--- config.mk ---
export PLATFORM = ihp-sg13g2
export DESIGN_NAME = alu_arbiter
export DESIGN_NICKNAME = d
export VERILOG_FILES = /design/src/rtl/tinyalu_pkg.sv /design/src/rtl/alu_arb_rr.sv /design/src/rtl/alu_arbiter.sv
export SDC_FILE = /design/constraint.sdc
export NUM_CORES = 1
export LEC_CHECK = 0
export ABC_AREA = 1
export BUFFER_PORTS_ARGS = -buffer_cell sg13g2_buf_1
export CAP_MARGIN = 20
export CORE_UTILIZATION = 40
export CTS_BUF_LIST = sg13g2_buf_4 sg13g2_buf_8
export CTS_CLUSTER_DIAMETER = 150
export DETAILED_ROUTE_END_ITERATION = 8
export PLACE_DENSITY = 0.76
export SLEW_MARGIN = 10
export SYNTH_ARGS = -nofsm -noshare
export SYNTH_HDL_FRONTEND = slang
export SYNTH_HIERARCHICAL = 1
export SYNTH_SLANG_ARGS = --single-unit
export TNS_END_PERCENT = 30
--- constraint.sdc ---
create_clock -name clk -period 2.7 [get_ports clk]
set_clock_uncertainty 0.1 [all_clocks]
set_input_delay 0.27 -clock clk [delete_from_list [all_inputs] [get_ports clk]]
set_output_delay 0.27 -clock clk [all_outputs]
set_load 0.005 [all_outputs]
--- src/rtl/tinyalu_pkg.sv ---
// Shared types and constants for the TinyALU and its two-port front-end arbiter.
// The arbiter's optional BUSY watchdog is enabled with ALU_ARB_TIMEOUT_EN.
package tinyalu_pkg;

   // ALU operation codes
   typedef enum logic [2:0] {
      no_op  = 3'b000,
      add_op = 3'b001,
      and_op = 3'b010,
      xor_op = 3'b011,
      mul_op = 3'b100,
      rst_op = 3'b111
   } alu_opcode_t;

   // Arbiter sequencing: accept a request, run it on the ALU, answer the requester
   typedef enum logic [1:0] {
      IDLE = 2'b00,
      BUSY = 2'b01,
      RESP = 2'b10
   } arb_state_t;

   // BUSY cycles allowed before the watchdog gives up on the ALU
   localparam int          ARB_TIMEOUT_CYCLES = 255;
   // Result returned to a requester whose operation timed out
   localparam logic [15:0] ARB_TIMEOUT_RESULT = 16'hDEAD;

   // Completion pulse pattern for a requester index
   function automatic logic [1:0] grant_onehot(input logic idx);
      return idx ? 2'b10 : 2'b01;
   endfunction

endpackage

--- src/rtl/alu_arb_rr.sv ---
// Two-way round-robin winner select. The pointer names the requester that
// wins a tie; it moves past the winner each time a grant is taken.
module alu_arb_rr (
   input  logic       clk,
   input  logic       reset_n,
   input  logic [1:0] req,
   input  logic       update,
   output logic       grant
);

   logic prio;

   // A lone requester always wins; on a tie the favoured one wins
   always_comb begin
      grant = prio;
      if (req == 2'b01) begin
         grant = 1'b0;
      end else if (req == 2'b10) begin
         grant = 1'b1;
      end
   end

   // After a grant the other requester becomes favoured; requester 0 starts favoured
   always_ff @(posedge clk) begin
      if (!reset_n) begin
         prio <= 1'b0;
      end else if (update) begin
         prio <= ~grant;
      end
   end

endmodule

--- src/rtl/alu_arbiter.sv ---
// Shares one TinyALU between two requesters. A request is latched in IDLE,
// driven to the ALU with start held through BUSY, and answered with a
// one-cycle gnt_done pulse in RESP. Define ALU_ARB_TIMEOUT_EN to add a BUSY
// watchdog that returns ARB_TIMEOUT_RESULT and raises a sticky err.
module alu_arbiter
   import tinyalu_pkg::*;
#(
   parameter int DATA_W = 8
) (
   input  logic                clk,
   input  logic                reset_n,
   input  logic [1:0]          req,
   input  logic [DATA_W-1:0]   req_A0,
   input  logic [DATA_W-1:0]   req_A1,
   input  logic [DATA_W-1:0]   req_B0,
   input  logic [DATA_W-1:0]   req_B1,
   input  alu_opcode_t         req_op0,
   input  alu_opcode_t         req_op1,
   output logic [1:0]          gnt_done,
   output logic [2*DATA_W-1:0] gnt_result,
   output logic                start,
   output logic [DATA_W-1:0]   A,
   output logic [DATA_W-1:0]   B,
   output alu_opcode_t         op,
   input  logic                alu_done,
   input  logic [2*DATA_W-1:0] alu_result,
   output logic                err
);

   localparam int RES_W = 2 * DATA_W;

   arb_state_t state;
   arb_state_t state_nxt;
   logic       take_req;
   logic       win_idx;
   logic       owner;
   logic       timeout;

   // A request is only ever accepted from IDLE; drops before this are simply unseen
   assign take_req = (state == IDLE) && (|req);

   alu_arb_rr u_rr (
      .clk     (clk),
      .reset_n (reset_n),
      .req     (req),
      .update  (take_req),
      .grant   (win_idx)
   );

`ifdef ALU_ARB_TIMEOUT_EN
   localparam int TO_W = $clog2(ARB_TIMEOUT_CYCLES + 1);

   logic [TO_W-1:0] busy_cnt;
   logic            err_r;

   // Last permitted BUSY cycle: the ALU has had ARB_TIMEOUT_CYCLES cycles of start
   assign timeout = (state == BUSY) && !alu_done &&
                    (busy_cnt == TO_W'(ARB_TIMEOUT_CYCLES - 1));
   assign err     = err_r;

   // Count BUSY cycles; restarts for every new operation
   always_ff @(posedge clk) begin
      if (!reset_n) begin
         busy_cnt <= '0;
      end else if (state != BUSY) begin
         busy_cnt <= '0;
      end else if (!alu_done) begin
         busy_cnt <= busy_cnt + TO_W'(1);
      end
   end

   // Sticky timeout flag, cleared only by reset
   always_ff @(posedge clk) begin
      if (!reset_n) begin
         err_r <= 1'b0;
      end else if (timeout) begin
         err_r <= 1'b1;
      end
   end
`else
   // Without the watchdog BUSY waits for the ALU forever
   assign timeout = 1'b0;
   assign err     = 1'b0;
`endif

   // Sequencing: IDLE -> BUSY on any request, BUSY -> RESP on done or timeout
   always_comb begin
      state_nxt = state;
      case (state)
         IDLE:    if (|req) state_nxt = BUSY;
         BUSY:    if (alu_done || timeout) state_nxt = RESP;
         RESP:    state_nxt = IDLE;
         default: state_nxt = IDLE;
      endcase
   end

   // State register; reset in BUSY drops the in-flight operation unanswered
   always_ff @(posedge clk) begin
      if (!reset_n) begin
         state <= IDLE;
      end else begin
         state <= state_nxt;
      end
   end

   // ALU-side drive: operands of the winner latched once and held through BUSY
   always_ff @(posedge clk) begin
      if (!reset_n) begin
         start <= 1'b0;
         A     <= '0;
         B     <= '0;
         op    <= no_op;
         owner <= 1'b0;
      end else if (take_req) begin
         start <= 1'b1;
         owner <= win_idx;
         A     <= win_idx ? req_A1  : req_A0;
         B     <= win_idx ? req_B1  : req_B0;
         op    <= win_idx ? req_op1 : req_op0;
      end else if ((state == BUSY) && (alu_done || timeout)) begin
         start <= 1'b0;
      end
   end

   // Requester-side response: one-cycle pulse to the owner, result held afterwards
   always_ff @(posedge clk) begin
      if (!reset_n) begin
         gnt_done   <= 2'b00;
         gnt_result <= '0;
      end else if ((state == BUSY) && alu_done) begin
         gnt_done   <= grant_onehot(owner);
         gnt_result <= alu_result;
      end else if (timeout) begin
         gnt_done   <= grant_onehot(owner);
         gnt_result <= RES_W'(ARB_TIMEOUT_RESULT);
      end else begin
         gnt_done   <= 2'b00;
      end
   end

endmodule
# After elaboration in Yosys (flattened, before gate mapping)
# Index checks and enable logic that the tools add are counted.
[totals]
regBits = 42
out_inout_bits = 39
wordCells = 34
[classes]
n_eq_ne = 5
n_mux = 12
bitwise_logic = 1
reduce_logical = 7
[op_table]
columns = ["cell", "count"]
rows = [
  ["two-way mux 16 bit", 1],
  ["two-way mux 8 bit", 2],
  ["two-way mux 2 bit", 3],
  ["equality test 2 x 1 -> 1 bit, second input constant", 2],
  ["two-way mux 1 bit", 4],
  ["one-hot mux 2 bit (2 select lines)", 1],
  ["AND reduction 2 bit", 2],
  ["two-way mux 3 bit", 1],
  ["equality test 2 bit, second input constant", 1],
  ["logical AND 1 bit", 2],
  ["zero test 2 bit", 1],
  ["inequality test 2 x 1 -> 1 bit, second input constant", 1],
  ["inequality test 2 bit, second input constant", 1],
  ["nonzero test 2 bit", 1],
  ["OR reduction 2 bit", 1],
  ["NOT 1 bit", 1],
]

# Longest topological paths before layout
# Gate-level depths: netlist of the first run.
[logic_depth]
word_depth = 4
depth_mapped = 10
mapped_depth_nobuf = 9

# Modules after synthesis
# The synthesis of the first run kept the hierarchy.
[modules_own_cells]
columns = ["mod", "instances", "cells_per_inst", "area_each_um2", "seq_area_each_um2"]
rows = [
  ["alu_arbiter", 1, 323, 4120.5, 2008.5],
  ["alu_arb_rr", 1, 12, 147.0, 49.0],
]

# Worst setup path before layout of the first run
# OpenSTA, ideal clock, no wires.
[synth_path]
kind = "input to register"
startpoint = "input port req[1]"
endpoint = "register A[4]"
setup_ns = 0.118
t_arrival_ns = 0.890
required_time_ns = 2.482
path_slack_ns = 1.592
stages = 10
path_buffers = 2
cell_sequence = "nand2_2 -> nand2_1 -> nand2_2 -> inv_1 -> buf_2 -> buf_2 -> nor2_1 -> nor2_1 -> nand2_1 -> nor2b_1"
[synth_between]
elab_chain_cells = 4
word_cells_on_any_way = 7
[synth_rtl]
columns = ["element", "line_no", "source"]
rows = [
  ["start: declaration", "alu_arbiter.sv:12", "input logic [1:0] req,"],
  ["equality test 2 bit", "alu_arb_rr.sv:18", "end else if (req == 2'b10) begin"],
  ["two-way mux 1 bit", "alu_arb_rr.sv:18", ""],
  ["two-way mux 1 bit *", "alu_arb_rr.sv:16", "if (req == 2'b01) begin"],
  ["via win_idx", "alu_arbiter.sv:35", "logic win_idx;"],
  ["two-way mux 8 bit *", "alu_arbiter.sv:117", "A <= win_idx ? req_A1 : req_A0;"],
  ["end signal: assignment", "alu_arbiter.sv:117", ""],
  ["end: declaration", "alu_arbiter.sv:22", "output logic [DATA_W-1:0] A,"],
]
# Mark *: on every way through the listed nets, which the timed path passes. The rest lies on a longest branch.
# A chain may end at the register's enable or synchronous reset.

# Final worst setup path of the first run
[layout_path]
startpoint = "register u_rr.prio"
endpoint = "register B[1]"
[layout_between]
elab_chain_cells = 3
[layout_rtl]
columns = ["element", "line_no", "source"]
rows = [
  ["start: declaration", "alu_arb_rr.sv:11", "logic prio;"],
  ["start signal: assignment", "alu_arb_rr.sv:28", "prio <= ~grant;"],
  ["two-way mux 1 bit", "alu_arb_rr.sv:18", ""],
  ["two-way mux 1 bit", "alu_arb_rr.sv:16", ""],
  ["via win_idx", "alu_arbiter.sv:35", ""],
  ["two-way mux 8 bit", "alu_arbiter.sv:118", "B <= win_idx ? req_B1 : req_B0;"],
  ["end signal: assignment", "alu_arbiter.sv:118", ""],
  ["end: declaration", "alu_arbiter.sv:23", "output logic [DATA_W-1:0] B,"],
]
# The timed path passes the listed nets, and every way through them passes these cells.

==> metrics.md, run 1 <==
| Metric | Value |
|---|---|
| Final hold slack | 0.122 ns |
| Critical R2R Launch | u_rr/prio |
| Final period demand of the worst path | 1.33 ns |
| TritonCTS clock tree | built |
| H-tree levels | 3 |
| Multiplexer share of the synthesized area | 0% |
| Endpoints failing setup | 0 |
| VDD IR-drop max | 0.00267 V |
| Die area | 0.0191 mm² |
| Post_cts resized | 0 |
| Vias per inst | 4.34 |
| Final Hold Fails | 0 |
| CP Class | flip-flop to flip-flop |
| Synth Warn # | 4 |
| Layout cell share with drive strength beyond 1 | 5.50% |
| Vias | 2133 |
| Yosys top cell area share | 48.2% |
| WP buf/inv | 5 |
| Row cnt | 26 |
| WP data required | 2.70 ns |
| Max-fanout violation count | 0 |
| Leakage power | 0.304 µW |
| Average routed wire per standard cell | 16.8 µm |
| Top post-synthesis cells by area | dfrbpq_1 (48%), nand2_1 (15%), inv_1 (8.2%) |
| Crit path launch type | flip-flop |
| Worst path cell trace | inv_1 > nand2b_1 > nand2_2 > inv_1 > buf_1 > buf_1 > nand2_1 > inv_1 > nor2_1 > nand2_1 > nor2b_1 |
| CP most frequent cell | inv_1 |
| CTS Buffer Depth | 2 |
| Commonest non-fill, non-tap cell in the layout | buf_1 |
| Setup TNS | 0 ns |
| Core outline area | 0.0101 mm² |
| DRC violations left | 0 |
| #FFs+latches synth | 42 |
| CTS Root Cell | buf_4 |
| Syn avg cell area | 12.7 µm² |
| Die width | 138 µm |
| Stages on the worst setup path | 11 |
| Fin cells | 491 |
| Simple-Gate Fraction of Synth Area | 35.7% |
| Status | finished, final reports clean |
| Cells after DPL | 476 |
| Hold WC Path Type | input pin to flip-flop |
| TritonCTS buffer count | 9 |
| DRT iter0 DRCs | 92 |
| Drt pass-1 iters | 4 |
| Grt ovf | 0 |
| NumNets Final | 546 |
| P&R area growth vs syn | 27.3% |
| Routed WL | 8.23 mm |
| Rel. slew slack | 90.0% |
| Die Span Y | 138 µm |
| Crit path DAT | 1.33 ns |
| Placer Congestion | 0.545 |
| Tap Count | 0 |
| Leading area contributor after synthesis | dfrbpq_1 |
| RSZ-0062 raised after global routing | false |
| Final Cycle Share | 49.2% |
| Dominant delay contributor by cell family on the critical path | buffers and inverters |
| R2R depth | 11 |
| Hold Crit Start | alu_result[7] |
| Slew Limit Fails | 0 |
| Hold Crit Depth | 3 |
| GRT Overall Usage | 6.10% |
| Worst-Skew Late Latency | 0.23 ns |
| Min-Delay Endpoint | gnt_result[7] |
| Worst-path maximum fanout | 8 |
| Vias in the first global route | 2259 |
| Worst Max-Slew Pin Slew | 0.250 ns |
| MaxCap Viol Count | 0 |
| CP max-delay cell | dfrbpq_1 |
| Post-synthesis cell type count | 19 |
| Worst-path clk slew | 0.05 ns |
| Worst Setup End Kind | flip-flop |
| Port Buffers | 96 |
| CP max stage delay | 0.21 ns |
| Most frequent cells in the layout | buf_1 (118), nand2_1 (89), inv_1 (70), nor2_1 (44) |
| First-pass GRT wire length | 13.0 mm |
| Largest family of logic cells by synthesized area | simple AND/OR/NAND/NOR gates |
| Post-CTS setup buffers | 0 |
| Hold-fix buffers, CTS | 0 |
| Reg2reg setup slack | 1.37 ns |
| Sequential area share after synthesis | 48.2% |
| Initial antenna violation count | 0 |
| # IOs | 98 |
| P per Cell Area | 258 mW/mm² |
| Pin count of the biggest net entering global routing | 9 |
| HPWL after DPL | 6.87 mm |
| Peak Freq | 0.753 GHz |
| Mapped Area | 0.00427 mm² |
| Critical path origin | u_rr/prio |
| Post-Synthesis Cells | 335 |
| Post-route antenna net violation count | 0 |
| Antenna Cells | 0 |
| Initial Util | 42.3% |
| Post-synthesis xor/xnor area fraction | 0% |
| Clock sink count | 42 |
| Total power draw | 1400 µW |
| RR Endpoint | B[1] |
| Post-synthesis compound-gate area fraction | 3.83% |
==> routing by layer <==
| layer | up-vias | wire length (µm) | global-route usage [%] |
|---|---|---|---|
| Metal1 | 1269 | - | - |
| Metal2 | 858 | 4310 | 14.8 |
| Metal3 | 6 | 3890 | 10.1 |
| Metal4 | 0 | 34 | 0.0487 |
| Metal5 | - | 0 | 0 |
==> report_power, final <==
part           internal [µW]  total, µW  switching [µW]
clock network            129        276             147
registers                902        918            16.0
logic                   90.1        205             115
==> sequential cells by signal, summed over array words and instances (netlist names) <==
register / count
gnt_result: 16
A: 8
B: 8
op: 3
gnt_done: 2
state: 2
owner: 1
start: 1
u_rr/prio: 1
==> area by class of cell <==
cell class	count	area, µm²
flip-flops and latches	42	2060
tie cells	43	312
multi-input cells	208	1690
repair buffers	118	856
inverters	65	356
clock inverters	6	32.7
fillers	615	4660
clock buffers	9	131
==> kinds of logic (layout without fill, tap and decap cells) <==
kind of cell | Yosys count | in the layout
simple gates | 190 | 190
buf+inv | 82 | 198
flops | 42 | 42
compound gates | 18 | 18
other cells | 3 | 43
==> cells in the mapped netlist <==
cell type,count
nor3_2,1
buf_8,1
nor2b_1,20
nand3_1,17
nand2_2,12
inv_1,64
and2_1,1
nand2b_1,2
nor2_2,2
inv_2,1
tiehi,2
nor2b_2,2
nor2_1,44
tielo,1
dfrbpq_1,42
buf_1,12
buf_2,4
a21oi_1,18
nand2_1,89
==> worst max path at each step <==
stage / end
finish: B[1]
global route: B[1]
CTS: B[1]
detailed placement: B[1]
global placement: B[6]
floorplan: A[4]
==> through the flow <==
step / util, % / setup WS (ns) / instance area [µm²]
after floorplan: - / 1.59 / 4560
after global placement: 52.2 / 1.31 / 5270
after detailed placement: 52.2 / 1.21 / 5270
after CTS: 53.8 / 1.36 / 5430
after global routing: 53.8 / 1.22 / 5430
final: 53.8 / 1.37 / 5430
==> worst min-delay path, stage by stage <==
cell,delay [ns]
buf_1,0.05
nand3_1,0.04
a21oi_1,0.05
(Power assumes the default switching activity.)
==> run 2: changes to the inputs <==
==> constraint.sdc (replaced) <==
create_clock -name clk -period 1.38 [get_ports clk]
set_clock_uncertainty 0.1 [all_clocks]
set_input_delay 0.138 -clock clk [delete_from_list [all_inputs] [get_ports clk]]
set_output_delay 0.138 -clock clk [all_outputs]
set_load 0.005 [all_outputs]
==> run 2 against run 1 <==
Compared with the run above: global-route usage grew 0.28 points; combinational power grew 110%; power grew 96%; final cell count grew 2.4%; sequential power grew 96%; hold slack lost 0.11 ns; non-clock buffer count grew 12; die area is the same; maximum frequency grew 14%; first-iteration DRC count grew 24%; highest routed layer unchanged.
==> metrics.md, run 2 (synthesis gave the netlist of run 1 again) <==
| Metric | Value |
|---|---|
| Post-CTS setup buffers | 0 (unchanged) |
| Vias | 2210 (was 2133) |
| Clock sink count | 42 (unchanged) |
| Pin count of the biggest net entering global routing | 9 (unchanged) |
| Final Hold Fails | 0 (unchanged) |
| Metal2 WL | 4.79 mm (was 4.31 mm) |
| Hold Crit Start | alu_result[1] (was alu_result[7]) |
| Routed WL | 8.62 mm (was 8.23 mm) |
| Register area | 0.00206 mm² (unchanged) |
| Vias in the first global route | 2271 (was 2259) |
| Vias per inst | 4.39 (was 4.34) |
| WL Metal3 | 3.72 mm (was 3.89 mm) |
| Hold Crit Depth | 3 (unchanged) |
| Drt pass-1 iters | 4 (unchanged) |
| Multi-input logic area | 0.00169 mm² (unchanged) |
| Peak Freq | 0.855 GHz (was 0.753 GHz) |
| Post_cts resized | 0 (unchanged) |
| # IOs | 98 (unchanged) |
| Die width | 138 µm (unchanged) |
| DRC violations left | 0 (unchanged) |
| Hold WC Path Type | input pin to flip-flop (unchanged) |
| Commonest non-fill, non-tap cell in the layout | buf_1 (unchanged) |
| CP Class | flip-flop to flip-flop (unchanged) |
| Endpoints failing setup | 0 (unchanged) |
| Port Buffers | 96 (unchanged) |
| MaxCap Viol Count | 0 (unchanged) |
| Initial Util | 42.3% (unchanged) |
| Most frequent cells in the layout | buf_1 (119), nand2_1 (89), inv_1 (70), nor2_1 (44) (was buf_1 (118), nand2_1 (89), inv_1 (70), nor2_1 (44)) |
| Grt ovf | 0 (unchanged) |
| CTS Buffer Depth | 2 (unchanged) |
| Biggest registers after layout | gnt_result: 16 flops, A: 8 flops, B: 8 flops (unchanged) |
| Largest register FFs | 16 (unchanged) |
| Core outline area | 0.0101 mm² (unchanged) |
| VDD IR-drop max | 0.00777 V (was 0.00267 V) |
| H-tree levels | 3 (unchanged) |
| Worst-path maximum fanout | 8 (unchanged) |
| Worst-path clk slew | 0.04 ns (was 0.05 ns) |
| DRT iter0 DRCs | 114 (was 92) |
| P&R area growth vs syn | 31.6% (was 27.3%) |
| First-pass GRT wire length | 13.8 mm (was 13.0 mm) |
| HPWL after DPL | 7.18 mm (was 6.87 mm) |
| Final worst slack | 0.210 ns (was 1.37 ns) |
| Dpl ws | 0.191 ns (was 1.21 ns) |
| Leakage power | 0.298 µW (was 0.304 µW) |
| CTS Root Cell | buf_4 (unchanged) |
| Slew Limit Fails | 0 (unchanged) |
| Status | finished, final reports clean (unchanged) |
| Crit path launch type | flip-flop (unchanged) |
| TritonCTS clock tree | built (unchanged) |
| Initial antenna violation count | 0 (unchanged) |
| Placer Congestion | 0.544 (was 0.545) |
| Fillers | 600 (was 615) |
| RSZ-0062 raised after global routing | false (unchanged) |
| GRT Overall Usage | 6.38% (was 6.10%) |
| Final period demand of the worst path | 1.17 ns (was 1.33 ns) |
| Worst-Skew Late Latency | 0.22 ns (was 0.23 ns) |
| Setup TNS | 0 ns (unchanged) |
| P per Cell Area | 489 mW/mm² (was 258 mW/mm²) |
| R2R depth | 10 (was 11) |
| NumNets Final | 558 (was 546) |
| Layout cell share with drive strength beyond 1 | 5.37% (was 5.50%) |
| Largest Register | gnt_result (unchanged) |
| Die Span Y | 138 µm (unchanged) |
| Worst Setup End Kind | flip-flop (unchanged) |
| Crit path DAT | 1.17 ns (was 1.33 ns) |
| Final Cycle Share | 84.8% (was 49.2%) |
| RR Endpoint | B[2] (was B[1]) |
| Min-Delay Endpoint | gnt_result[1] (was gnt_result[7]) |
| Tap Count | 0 (unchanged) |
| Antenna Cells | 0 (unchanged) |
| Average routed wire per standard cell | 17.1 µm (was 16.8 µm) |
| Critical R2R Launch | u_rr/prio (unchanged) |
| Worst Max-Slew Pin Slew | 0.203 ns (was 0.250 ns) |
| WP data required | 1.38 ns (was 2.70 ns) |
| Post-route antenna net violation count | 0 (unchanged) |
| Row cnt | 26 (unchanged) |
| Rel. slew slack | 91.9% (was 90.0%) |
| Max-fanout violation count | 0 (unchanged) |
| DR WL Metal4 | 105 µm (was 34 µm) |
| Reg2reg setup slack | 0.21 ns (was 1.37 ns) |
| Die area | 0.0191 mm² (unchanged) |
| TritonCTS buffer count | 9 (unchanged) |
-- run 2: cell count changes in the layout (fill, tap and decap cells not counted) --
cell,previous run,this run
dlygate4sd3_1,0,11
buf_1,118,119
-- run 2: worst max path at each step --
stage | to | from
final | B[2] | u_rr/prio
after global routing | A[6] | u_rr/prio
after CTS | B[4] | u_rr/prio
after detailed placement | B[4] | req[1]
after global placement | B[1] | req[1]
after floorplan | A[4] | u_rr/prio
-- run 2: routing by layer --
metal | track usage, % | part of all wire (%) | vias up
Metal3 | 9.67 | 43 | 20
Metal1 | - | - | 1291
Metal5 | 0 | 0 | -
Metal4 | 0 | 1.2 | 0
Metal2 | 16.8 | 56 | 899
-- run 2: what timing repair did --
action / 4_1_cts / 5_1_grt
hold buffers: 10 / 1
hold endpoints to repair: 10 / 1
setup endpoints to repair: 0 / 0
-- run 2: area by class of cell --
| class | instances | area share, % |
|---|---|---|
| Sequential cell | 42 | 36.6 |
| Multi-Input combinational cell | 208 | 30.0 |
| Timing Repair Buffer | 130 | 18.6 |
| Inverter | 65 | 6.33 |
| Tie cell | 43 | 5.56 |
| Clock buffer | 9 | 2.33 |
| Clock inverter | 6 | 0.581 |
-- run 2: worst max-delay path, stage by stage, from the launching register on --
cell      delay (ns)
dfrbpq_1        0.22
inv_1           0.05
nand2b_1        0.05
nand2_2         0.06
inv_1           0.10
buf_1           0.19
nand2_1         0.08
inv_1           0.04
nor2_1          0.03
nand2_1         0.03
nor2b_1         0.10
-- run 2: where the power goes --
group	total, µW	switching [µW]	internal, µW
clock network	527	274	253
registers	1800	31.8	1770
logic	422	229	193
-- run 2: stage by stage --
step / cell area (µm²) / total power (µW) / hold slack, ns / utilization (%) / instances
final: 5620 / 2750 / 0.0145 / 55.6 / 503
after global routing: 5620 / 2900 / 0.00283 / 55.6 / 503
after CTS: 5600 / 2780 / 0.00172 / 55.5 / 502
after detailed placement: 5270 / 2230 / 0.182 / 52.2 / 477
after global placement: 5270 / 2210 / 0.178 / 52.2 / 477
after floorplan: 4560 / 2080 / 0.145 / - / 375
==> run 3: changes to the inputs <==
==> constraint.sdc (replaced) <==
create_clock -name clk -period 1.1 [get_ports clk]
set_clock_uncertainty 0.1 [all_clocks]
set_input_delay 0.11 -clock clk [delete_from_list [all_inputs] [get_ports clk]]
set_output_delay 0.11 -clock clk [all_outputs]
set_load 0.005 [all_outputs]
==> run 3 against run 2 <==
Compared with the run above: non-clock buffer count rose by 12; register-to-register slack got worse by 0.16 ns; hold slack improved by 0.031 ns; die area did not move; wire length rose by 3.4%; sequential cell count did not move; sequential share of layout area fell by 1.5 points; combinational power rose by 41%; critical path type unchanged; highest routed layer unchanged.
==> metrics.md, run 3 (synthesis gave the netlist of run 1 again) <==
| Metric | Value |
|---|---|
| Status | finished, final reports clean (unchanged) |
| Average routed wire per standard cell | 17.3 µm (was 17.1 µm) |
| R2R depth | 11 (was 10) |
| DR WL Metal4 | 141 µm (was 105 µm) |
| TritonCTS buffer count | 9 (unchanged) |
| Final hold slack | 0.0458 ns (was 0.0145 ns) |
| Largest Register | gnt_result (unchanged) |
| Cell Int Power | 2820 µW (was 2210 µW) |
| Metal4 Use GR | 0% (unchanged) |
| Global Route Metal3 Usage | 9.96% (was 9.67%) |
| NumNets Final | 570 (was 558) |
| H-tree levels | 3 (unchanged) |
| WL Metal3 | 3.79 mm (was 3.72 mm) |
| Die Span Y | 138 µm (unchanged) |
| Final Cycle Share | 95.2% (was 84.8%) |
| Port Buffers | 96 (unchanged) |
| Logic pwr share | 16.9% (was 15.4%) |
| Final period demand of the worst path | 1.05 ns (was 1.17 ns) |
| Core outline area | 0.0101 mm² (unchanged) |
| First-pass GRT wire length | 13.9 mm (was 13.8 mm) |
| Antenna Cells | 0 (unchanged) |
| # IOs | 98 (unchanged) |
| Most frequent cells in the layout | buf_1 (121), nand2_1 (88), inv_1 (68), tiehi (42), dfrbpq_1 (41) (was buf_1 (119), nand2_1 (89), inv_1 (70), nor2_1 (44)) |
| Clock power frac | 18.9% (was 19.2%) |
| Peak Freq | 0.955 GHz (was 0.855 GHz) |
| Hold Crit Start | reset_n (was alu_result[1]) |
| Crit path DAT | 1.05 ns (was 1.17 ns) |
| Post-route antenna net violation count | 0 (unchanged) |
| Min-Delay Endpoint | B[0] (was gnt_result[1]) |
| P&R area growth vs syn | 37.2% (was 31.6%) |
| Pin count of the biggest net entering global routing | 9 (unchanged) |
| Design area | 0.00586 mm² (was 0.00562 mm²) |
| Worst Max-Slew Pin Slew | 0.167 ns (was 0.203 ns) |
| VDD IR-drop max | 0.00777 V (about the same) |
| Die width | 138 µm (unchanged) |
| Placer Congestion | 0.545 (was 0.544) |
| Worst Setup End Kind | flip-flop (unchanged) |
| Initial Util | 42.3% (unchanged) |
| Vias in the first global route | 2313 (was 2271) |
| GR Util Metal2 | 16.8% (about the same) |
| CTS Buffer Depth | 2 (unchanged) |
| HPWL after DPL | 7.11 mm (was 7.18 mm) |
| Worst-Skew Late Latency | 0.23 ns (was 0.22 ns) |
| Crit path launch type | flip-flop (unchanged) |
| Worst-path maximum fanout | 8 (unchanged) |
| Hold Crit Depth | 3 (unchanged) |
| Flop pwr share | 64.1% (was 65.4%) |
| GRT busiest layer | Metal2 (unchanged) |
| Layout cell share with drive strength beyond 1 | 8.35% (was 5.37%) |
| Reg2reg setup slack | 0.05 ns (was 0.21 ns) |
| Initial antenna violation count | 0 (unchanged) |
| Commonest non-fill, non-tap cell in the layout | buf_1 (unchanged) |
| Final Hold Fails | 0 (unchanged) |
| RR Endpoint | A[7] (was B[2]) |
| Slew Limit Fails | 0 (unchanged) |
| MaxCap Viol Count | 0 (unchanged) |
| CTS Root Cell | buf_4 (unchanged) |
| Row cnt | 26 (unchanged) |
| DRC violations left | 0 (unchanged) |
| Worst-path clk slew | 0.05 ns (was 0.04 ns) |
| Vias per inst | 4.31 (was 4.39) |
| Routed WL | 8.91 mm (was 8.62 mm) |
| Switching share of power | 19.7% (was 19.5%) |
| Clock sink count | 42 (unchanged) |
| RSZ-0062 raised after global routing | true (was false) |
| TritonCTS clock tree | built (unchanged) |
| Largest register FFs | 16 (unchanged) |
| Vias | 2218 (was 2210) |
| Hold WC Path Type | input pin to flip-flop (unchanged) |
| Final worst slack | 0.0527 ns (was 0.210 ns) |
| Grt ovf | 0 (unchanged) |
| Leakage power | 0.287 µW (was 0.298 µW) |
| CP Class | flip-flop to flip-flop (unchanged) |
| Critical R2R Launch | u_rr/prio (unchanged) |
| Drt pass-1 iters | 4 (unchanged) |
| Rel. slew slack | 93.3% (was 91.9%) |
| Tap Count | 0 (unchanged) |
| Max-fanout violation count | 0 (unchanged) |
| Dpl ws | -0.00959 ns (was 0.191 ns) |
| WP data required | 1.11 ns (was 1.38 ns) |
| Metal2 WL | 4.99 mm (was 4.79 mm) |
| GRT Overall Usage | 6.47% (was 6.38%) |
| Endpoints failing setup | 0 (unchanged) |
| P per Cell Area | 601 mW/mm² (was 489 mW/mm²) |
| Placement Cell Area | 0.00539 mm² (was 0.00527 mm²) |
| Total net switching power | 692 µW (was 535 µW) |
| Biggest registers after layout | gnt_result: 16 flops, A: 8 flops, B: 8 flops (unchanged) |
| DRT iter0 DRCs | 97 (was 114) |
| Die area | 0.0191 mm² (unchanged) |
==> run 3: per-layer routing <==
metal / up-vias / share of wire (%)
Metal1: 1314 / -
Metal5: - / 0
Metal2: 874 / 56
Metal3: 30 / 42
Metal4: 0 / 1.6
==> run 3: cell type report <==
class	count	area [µm²]
fillers	587	4240
inverters	65	363
multi-input cells	208	1710
repair buffers	142	1240
clock buffers	9	131
clock inverters	6	32.7
flip-flops and latches	42	2060
tie cells	43	312
==> run 3: critical path, cell delays in order (launching register included) <==
cell and delay, ns:
dfrbpq_2 0.20, nand2_2 0.04, nand2_1 0.05, nand2_2 0.08
inv_4 0.04, buf_2 0.09, buf_8 0.08, nand2_1 0.05
inv_1 0.04, nor2_2 0.03, nand2_1 0.03, nor2b_1 0.09
==> run 3: how the worst max path moves through the flow <==
stage,startpoint,to,slack [ns]
2_1_floorplan,u_rr/prio,A[4],0.07
3_3_place_gp,req[1],B[0],0.03
3_5_place_dp,req[1],B[4],-0.01
4_1_cts,state[1],B[4],0.02
5_1_grt,u_rr/prio,B[4],-0.01
6_report,u_rr/prio,A[7],0.05
==> run 3: what timing repair did <==
action,4_1_cts,5_1_grt
gates resized for setup,1,11
hold endpoints to repair,16,0
hold buffers,16,0
setup buffers,0,1
endpoints found under the setup margin,8,20
==> run 3: power groups by stage <==
| stage | combinational, µW | clock [µW] | sequential [µW] |
|---|---|---|---|
| 4_1_cts | 585 | 693 | 2250 |
| 5_1_grt | 676 | 753 | 2260 |
| 2_1_floorplan | 328 | 0 | 2280 |
| 6_report | 596 | 665 | 2260 |
| 3_5_place_dp | 547 | 0 | 2280 |
| 3_3_place_gp | 534 | 0 | 2280 |
==> run 3: stage by stage <==
| stage | std cells | total power [µW] | utilization, % | setup TNS (ns) |
|---|---|---|---|---|
| 5_1_grt | 515 | 3690 | 58.0 | -0.0627 |
| 2_1_floorplan | 375 | 2610 | - | 0 |
| 3_3_place_gp | 483 | 2810 | 53.3 | 0 |
| 6_report | 515 | 3520 | 58.0 | 0 |
| 3_5_place_dp | 483 | 2830 | 53.3 | -0.0170 |
| 4_1_cts | 514 | 3530 | 57.6 | 0 |
